**src/rtl/bnn_pkg.sv**
```systemverilog
// Shared types and defaults for the binary XNOR-popcount layer.
package bnn_pkg;

    typedef enum logic [1:0] {
        IDLE  = 2'd0,
        ACCUM = 2'd1,
        DONE  = 2'd2
    } bnn_state_e;

    localparam int N_IN_DEF  = 16;
    localparam int CHUNK_DEF = 4;
    localparam int N_NEU_DEF = 4;

    // Width needed to hold a count from 0 to n_bits inclusive.
    function automatic int cw_of(input int n_bits);
        return $clog2(n_bits + 1);
    endfunction

endpackage

```
**src/rtl/bnn_popcount.sv**
```systemverilog
// Combinational population count of a W-bit word.
module bnn_popcount #(
    parameter  int W  = 4,
    localparam int OW = $clog2(W + 1)
) (
    input  logic [W-1:0]  bits_i,
    output logic [OW-1:0] count_o
);

    always_comb begin
        count_o = '0;
        for (int i = 0; i < W; i++) begin
            count_o = count_o + OW'(bits_i[i]);
        end
    end

endmodule

```
**src/rtl/bnn_xnor_layer.sv**
```systemverilog
// Binary neural-network layer: N_NEU XNOR-popcount neurons over a chunked input vector.
//  state | meaning
//  IDLE  | ready for a vector; configuration writes accepted
//  ACCUM | one input chunk per cycle added into every accumulator
//  DONE  | thresholded result held until the consumer takes it
module bnn_xnor_layer
    import bnn_pkg::*;
#(
    parameter  int N_IN  = N_IN_DEF,
    parameter  int CHUNK = CHUNK_DEF,
    parameter  int N_NEU = N_NEU_DEF,
    localparam int CW    = cw_of(N_IN),
    localparam int AW    = (N_NEU > 1) ? $clog2(N_NEU) : 1
) (
    input  logic              clk,
    input  logic              rst_n,
    input  logic              cfg_we,
    input  logic [AW-1:0]     cfg_addr,
    input  logic              cfg_is_th,
    input  logic [N_IN-1:0]   cfg_data,
    input  logic              in_valid,
    output logic              in_ready,
    input  logic [N_IN-1:0]   in_data,
    output logic              out_valid,
    input  logic              out_ready,
    output logic [N_NEU-1:0]  out_data
);

    localparam int NCH = N_IN / CHUNK;
    localparam int KW  = (NCH > 1) ? $clog2(NCH) : 1;
    localparam int PW  = $clog2(CHUNK + 1);

    bnn_state_e        state_q, state_d;
    logic [KW-1:0]     k_q, k_d;
    logic [N_IN-1:0]   x_q, x_d;
    logic [N_NEU-1:0]  out_q, out_d;
    logic [CW-1:0]     acc_q   [N_NEU];
    logic [CW-1:0]     acc_d   [N_NEU];
    logic [CW-1:0]     acc_sum [N_NEU];
    logic [N_IN-1:0]   w_q     [N_NEU];
    logic [CW-1:0]     th_q    [N_NEU];
    logic [PW-1:0]     pc      [N_NEU];
    logic [N_IN-1:0]   x_sh;
    logic [CHUNK-1:0]  x_chunk;
    logic              cfg_ok;

    assign x_sh    = x_q >> (int'(k_q) * CHUNK);
    assign x_chunk = x_sh[CHUNK-1:0];

    for (genvar j = 0; j < N_NEU; j++) begin : g_neu
        logic [N_IN-1:0]  w_sh;
        logic [CHUNK-1:0] match;

        assign w_sh  = w_q[j] >> (int'(k_q) * CHUNK);
        assign match = ~(x_chunk ^ w_sh[CHUNK-1:0]);

        bnn_popcount #(.W(CHUNK)) u_pc (
            .bits_i  (match),
            .count_o (pc[j])
        );

        assign acc_sum[j] = acc_q[j] + CW'(pc[j]);
    end

    assign in_ready  = (state_q == IDLE);
    assign out_valid = (state_q == DONE);
    assign out_data  = out_q;

    always_comb begin
        state_d = state_q;
        k_d     = k_q;
        x_d     = x_q;
        out_d   = out_q;
        for (int j = 0; j < N_NEU; j++) acc_d[j] = acc_q[j];

        case (state_q)
            IDLE: begin
                if (in_valid) begin
                    x_d     = in_data;
                    k_d     = '0;
                    state_d = ACCUM;
                    for (int j = 0; j < N_NEU; j++) acc_d[j] = '0;
                end
            end
            ACCUM: begin
                k_d = k_q + 1'b1;
                for (int j = 0; j < N_NEU; j++) acc_d[j] = acc_sum[j];
                if (k_q == KW'(NCH - 1)) begin
                    // Compare uses the sum including the final chunk.
                    k_d     = '0;
                    state_d = DONE;
                    for (int j = 0; j < N_NEU; j++) out_d[j] = (acc_sum[j] >= th_q[j]);
                end
            end
            DONE: begin
                if (out_ready) state_d = IDLE;
            end
            default: state_d = IDLE;
        endcase
    end

    always_ff @(posedge clk or negedge rst_n) begin
        if (!rst_n) begin
            state_q <= IDLE;
            k_q     <= '0;
            x_q     <= '0;
            out_q   <= '0;
            for (int j = 0; j < N_NEU; j++) acc_q[j] <= '0;
        end else begin
            state_q <= state_d;
            k_q     <= k_d;
            x_q     <= x_d;
            out_q   <= out_d;
            for (int j = 0; j < N_NEU; j++) acc_q[j] <= acc_d[j];
        end
    end

    // Weights are only read in ACCUM, so an IDLE write lands before first use.
    assign cfg_ok = cfg_we && (state_q == IDLE) && (int'(cfg_addr) < N_NEU);

    always_ff @(posedge clk or negedge rst_n) begin
        if (!rst_n) begin
            for (int j = 0; j < N_NEU; j++) begin
                w_q[j]  <= '1;
                th_q[j] <= '0;
            end
        end else if (cfg_ok) begin
            if (cfg_is_th) th_q[cfg_addr] <= cfg_data[CW-1:0];
            else           w_q[cfg_addr]  <= cfg_data;
        end
    end

endmodule
```
**config.mk**
```make
export PLATFORM = ihp-sg13g2
export DESIGN_NAME = bnn_xnor_layer
export DESIGN_NICKNAME = d
export VERILOG_FILES = /design/src/rtl/bnn_pkg.sv /design/src/rtl/bnn_popcount.sv /design/src/rtl/bnn_xnor_layer.sv
export SDC_FILE = /design/constraint.sdc
export NUM_CORES = 1
export LEC_CHECK = 0
export ABC_AREA = 1
export BUFFER_PORTS_ARGS = -buffer_cell sg13g2_buf_2
export CORE_MARGIN = 20
export CORE_UTILIZATION = 35
export DETAILED_ROUTE_END_ITERATION = 16
export GPL_TIMING_DRIVEN = 0
export SLEW_MARGIN = 30
export SYNTH_ARGS = -nofsm -noshare
export SYNTH_HDL_FRONTEND = slang
export SYNTH_SLANG_ARGS = --single-unit
```
**constraint.sdc**
```tcl
create_clock -name clk -period 3.7 [get_ports clk]
set_input_delay 0.555 -clock clk [delete_from_list [all_inputs] [get_ports clk]]
set_output_delay 0.555 -clock clk [all_outputs]
set_load 0.05 [all_outputs]
```
* Yosys cells after proc, flatten, opt, wreduce, memory -nomap -nowiden *
Index checks and enable logic that the tools add are counted.

storage, ports and cells
  register bits = 128
  bits of input ports = 40
  output and inout bits = 6
  logic and storage cells = 85

cells by class
  add/sub/neg operators = 17
  $lt $le $gt $ge = 6
  equality and inequality tests = 6
  shift-type cells = 5
  mux-type cells = 15
  bitwise operators = 10
  reduce and logical (&&, ||, !) cells = 10

operators with widths
  operator                                                                       count
  16-bit by 4-bit >> shifter with 4-bit output                                   5
  64-bit bitwise mux                                                             1
  20-bit case mux with 2 select lines                                            1
  16-bit demux with 2-bit select                                                 1
  3-bit by 1-bit adder with 3-bit output                                         8
  5-bit by 3-bit adder with 5-bit output                                         4
  20-bit bitwise mux                                                             1
  5-bit >= comparator                                                            4
  20-bit 2-to-1 mux                                                              1
  16-bit 2-to-1 mux                                                              1
  4-bit NOT                                                                      4
  4-bit bitwise XOR                                                              4
  5-bit demux with 2-bit select                                                  1
  2-bit 2-to-1 mux                                                               5
  2-bit AND reduction                                                            5
  1-bit by 1-bit adder with 2-bit output                                         4
  2-bit case mux with 3 select lines                                             1
  5-bit 2-to-1 mux                                                               1
  2-bit equality test (second input constant)                                    2
  2-bit != test (second input constant)                                          2
  2-bit case mux with 2 select lines                                             1
  3-bit >= comparator (second input constant)                                    1
  3-bit by 1-bit less-than comparator with 1-bit output (second input constant)  1
  2-bit NOT with 3-bit output                                                    1
  8 further kinds                                                                9

* Logic depth before layout (Yosys ltp) *
  word-level depth = 8
  gate-level depth with buffers = 25
  gate-level depth less buffers = 24

* By module *
Synthesis repeated with hierarchy kept, for this count alone.

unflattened totals
  cell total of the unflattened synthesis = 793
  area, all modules = 12183.7 um2

by module, submodules not included
  module          times used  cells an instance  area each (um2)  sequential area each (um2)
  bnn_xnor_layer  1           733                11661.1          6270.6
  bnn_popcount    4           15                 130.6            0.0

* Worst setup path before layout *
Ideal clock, no wire load.

  path kind = register -> register
  start point = reg k_q[0]
  end point = reg out_q[1], in the netlist out_data[1]
  setup time = 0.118 ns
  arrival time = 1.869 ns
  required time = 3.582 ns
  path slack = 1.713 ns
  cell stages (with the launch flop) = 21
  path buffers = 2
  period minus slack after synthesis = 1.987 ns
  cell sequence = dfrbpq_1 > buf_16 > nand2_2 > buf_8 > nor2_2 > nor2_2 > nand2_2 > xnor2_1 > nand2_2 > nand2_2 > xnor2_1 > xor2_1 > nand2_2 > o21ai_1 > xor2_1 > nand2_2 > a21oi_2 > nand2_2 > nand2_2 > nand2_2 > nand2_2

on the way
  cells in the longest elaborated chain, start to end = 8
  elaborated cells between the ends (all ways) = 11
  those cells by class = add/sub: 4; order compare: 1; eq/ne: 1; shift: 2; bitwise: 2; reduce/logical: 1

RTL lines
  what                                                                    RTL line                                    text
  start, declared                                                         bnn_xnor_layer.sv:34                        logic [KW-1:0] k_q, k_d;
  start signal, assigned                                                  bnn_xnor_layer.sv:111                       k_q <= k_d;
  16-bit by 4-bit >> shifter with 4-bit output, on equally long branches  bnn_xnor_layer.sv:47, bnn_xnor_layer.sv:54
  4-bit bitwise XOR                                                       bnn_xnor_layer.sv:55                        assign match = ~(x_chunk ^ w_sh[CHUNK-1:0]);
  4-bit NOT                                                               bnn_xnor_layer.sv:55
  1-bit by 1-bit adder with 2-bit output                                  bnn_popcount.sv:13                          count_o = count_o + OW'(bits_i[i]);
  3-bit by 1-bit adder with 3-bit output (2 in a row)                     bnn_popcount.sv:13
  5-bit by 3-bit adder with 5-bit output                                  bnn_xnor_layer.sv:62                        assign acc_sum[j] = acc_q[j] + CW'(pc[j]);
  5-bit >= comparator                                                     bnn_xnor_layer.sv:92                        for (int j = 0; j < N_NEU; j++) out_d[j] = (acc_sum[j] >= th_q[j]);
  end signal, assigned                                                    bnn_xnor_layer.sv:113                       out_q <= out_d;
  end, declared                                                           bnn_xnor_layer.sv:36                        logic [N_NEU-1:0] out_q, out_d;

Parallel ways exist; a longest one is shown, timed or not.
A chain may end at the register's enable or synchronous reset.

* Worst setup path after layout *
  start point = reg k_q[0]
  end point = reg out_q[3], in the netlist out_data[3]

The elaborated chain is that of the path after synthesis.

==> out/metrics.yaml <==
grt_overflow: 0
start_kind: "flop"
die-area_um2: 54500
wl_per_cell_um: 27.5
syn_to_final_growth_pct: 17.8
synthesis.instances: 903
first_global_vias: 6528
max_freq_mhz: 301
clk_path_buf_depth: 3
rsz0062_at_grt: "no"
skew_ps: 8.86
fin_crit_sh_pct: 89.8
crit-reg2reg-launch: "k_q[0]"
ctsResizeCount: 0
grt_max_degree: 17
detail-route-antenna-nets: 0
antenna_found_initial: 0
yosysSeqAreaShare_pct: 47.9
ff2ff_path_depth: 24
crit_arrival_ps: 3570
initialDrtViolationCount: 339
vias: 6447
h-tree-depth: 5
drv_cap: 0
row_count: 50
r2r_slack_ps: 380
fin_crit_ps: 3320
hold_path.class: "reg2reg"
relSlewSlack_pct: 87.9
gp_congestion: 0.490
die_y_um: 233
fp.dieW_um: 233
hold_depth: 2
ys.warnings.count: 1
setup_viol: 0
drv_fanout: 1
wl_mm: 29.0
nets: 1096
clk_latency_ps: 370
status: "complete, but fails checks"
syn_area_per_cell_um2: 14.5
hp-start: "w_q[18]"
cts.sinks: 128
hpwl_mm: 22.2
tapCellCount: 0
numCtsBuffers: 49
drt_first_pass_iters: 5
violations: "fanout limit"
cts_tree: "built"
end_kind: "flop"
fill_cells: 2270
initial_utilization_pct: 35.9
hold_violations: 0
crit_fanout: 8
core_um2: 36500
syn-num-nets: 943
grt_pass1_wl_mm: 44.9
r2r_end: "out_data[3]"
worst_pin_slew_ps: 303
setup-tns-final_ps: 0
worstHoldEndpoint: "w_q[18]"
ioPinCount: 46
cp.required_ps: 3950
layout-drive-gt1-share_pct: 15.6
clk_pin_slew_ps: 20
grtUsageTotal_pct: 7.24
antenna_cells: 0
cts-root-buf: "buf_8"
io_buffers: 45
drv_slew: 0
cts_setup_buffers: 0
path_class: "reg2reg"
syn-cell-area_um2: 13100
ys_types: 30
ys_ff_latch: 128
ctsHoldBuffers: 0
vias_per_cell: 6.12
drcViolationCount: 0
routing by layer:
metal   routed length [µm]  up-vias  GRT usage, %
Metal5                  15        -             0
Metal2               14600     2956          17.4
Metal1                   -     3327             -
Metal3               13400      162          12.0
Metal4                1010        2        0.0801
cells in the mapped netlist:
cell type  number  area [µm²]
a21oi_1        31         281
a21oi_2         7         102
a221oi_1        3        43.5
a22oi_1         7        75.9
and2_1          1        9.07
and3_1          1        12.7
buf_1          27         196
buf_16          1        45.4
buf_2           1        9.07
buf_4           1        14.5
buf_8           9         212
dfrbpq_1      128        6270
inv_1          80         435
inv_2           4        29.0
inv_4           2        21.8
mux2_1         11         200
nand2_1       238        1730
nand2_2        36         392
nand2b_1       18         163
nand3_1        58         526
nand3b_1        2        25.4
nand4_1         2        21.8
nor2_1         50         363
nor2_2          8        87.1
nor2b_1         8        72.6
nor3_1          7        63.5
o21ai_1       121        1100
or2_2           1        10.9
xnor2_1        33         479
xor2_1          7         102
final cells by class:
class                   count  area (µm²)  area share, %
clock buffers              49        1500           9.76
inverters                  86         486           3.15
flip-flops and latches    128        6270           40.7
multi-input cells         650        5860           38.0
repair buffers            102         822           5.33
plain buffers              39         477           3.10
registers in the layout, indices dropped and copies added (netlist names):
signal    cells
w_q          64
acc_q        20
th_q         20
x_q          16
out_data      4
k_q           2
state_q       2
per-stage QoR:
step | hold slack [ps] | utilization [%] | instance area [µm²] | cells | worst slack, ps
2_1_floorplan | 266 | - | 13100 | 903 | 1710
3_3_place_gp | 276 | 37.0 | 13500 | 948 | 1220
3_5_place_dp | 280 | 38.1 | 13900 | 1004 | 335
4_1_cts | 289 | 42.2 | 15400 | 1053 | 294
5_1_grt | 301 | 42.3 | 15400 | 1054 | 88.4
6_report | 288 | 42.3 | 15400 | 1054 | 379
worst max-delay path by stage:
stage	from	endpoint	slack [ps]	depth (start not counted)
finish	k_q[0]	out_data[3]	380	24
global route	k_q[0]	out_data[3]	90	24
CTS	k_q[0]	out_data[0]	290	23
detailed placement	k_q[0]	out_data[0]	330	23
global placement	rst_n	x_q[11]	1220	1
floorplan	k_q[0]	out_data[1]	1710	20
layout by cell type (no fill, tap or decap), drive strengths merged, types with 2 or more instances in the layout:
cell      n
nand2   274
buf     190
dfrbpq  128
o21ai   121
inv      86
nand3    58
nor2     58
a21oi    38
xnor2    33
nand2b   18
mux2     11
nor2b     8
a22oi     7
xor2      7
nor3      7
a221oi    3
nand4     2
nand3b    2
critical path, cell delays in order, from the launching register on:
cell and delay (ps):
dfrbpq_1 230, buf_16 100, buf_1 220, buf_8 140, buf_1 190, buf_8 130, buf_1 200, buf_8 140
buf_1 180, a21oi_1 110, o21ai_1 50, nand2_1 120, xnor2_1 240, nand3_1 270, nand2_1 90, nand2_1 110
a21oi_2 90, xor2_1 160, nand2_1 90, nand2_1 60, nand2_2 40, nand2_1 40, nand3_1 80, nand2_1 60
nand2_2 40
cells by family (layout without fill, tap and decap cells):
group,Yosys count,after routing,share of synthesized area (%)
AOI/OAI and AO/OA,169,169,12.2
buffers and inverters,125,276,7.36
and+or+nand+nor,430,430,26.5
DFF,128,128,47.9
xor gates and xnor gates,40,40,4.44
muxes,11,11,1.52
Power is left out: the tool's default activity adds up to more than one toggle a clock period on the data nets, which glitch-free logic cannot reach.
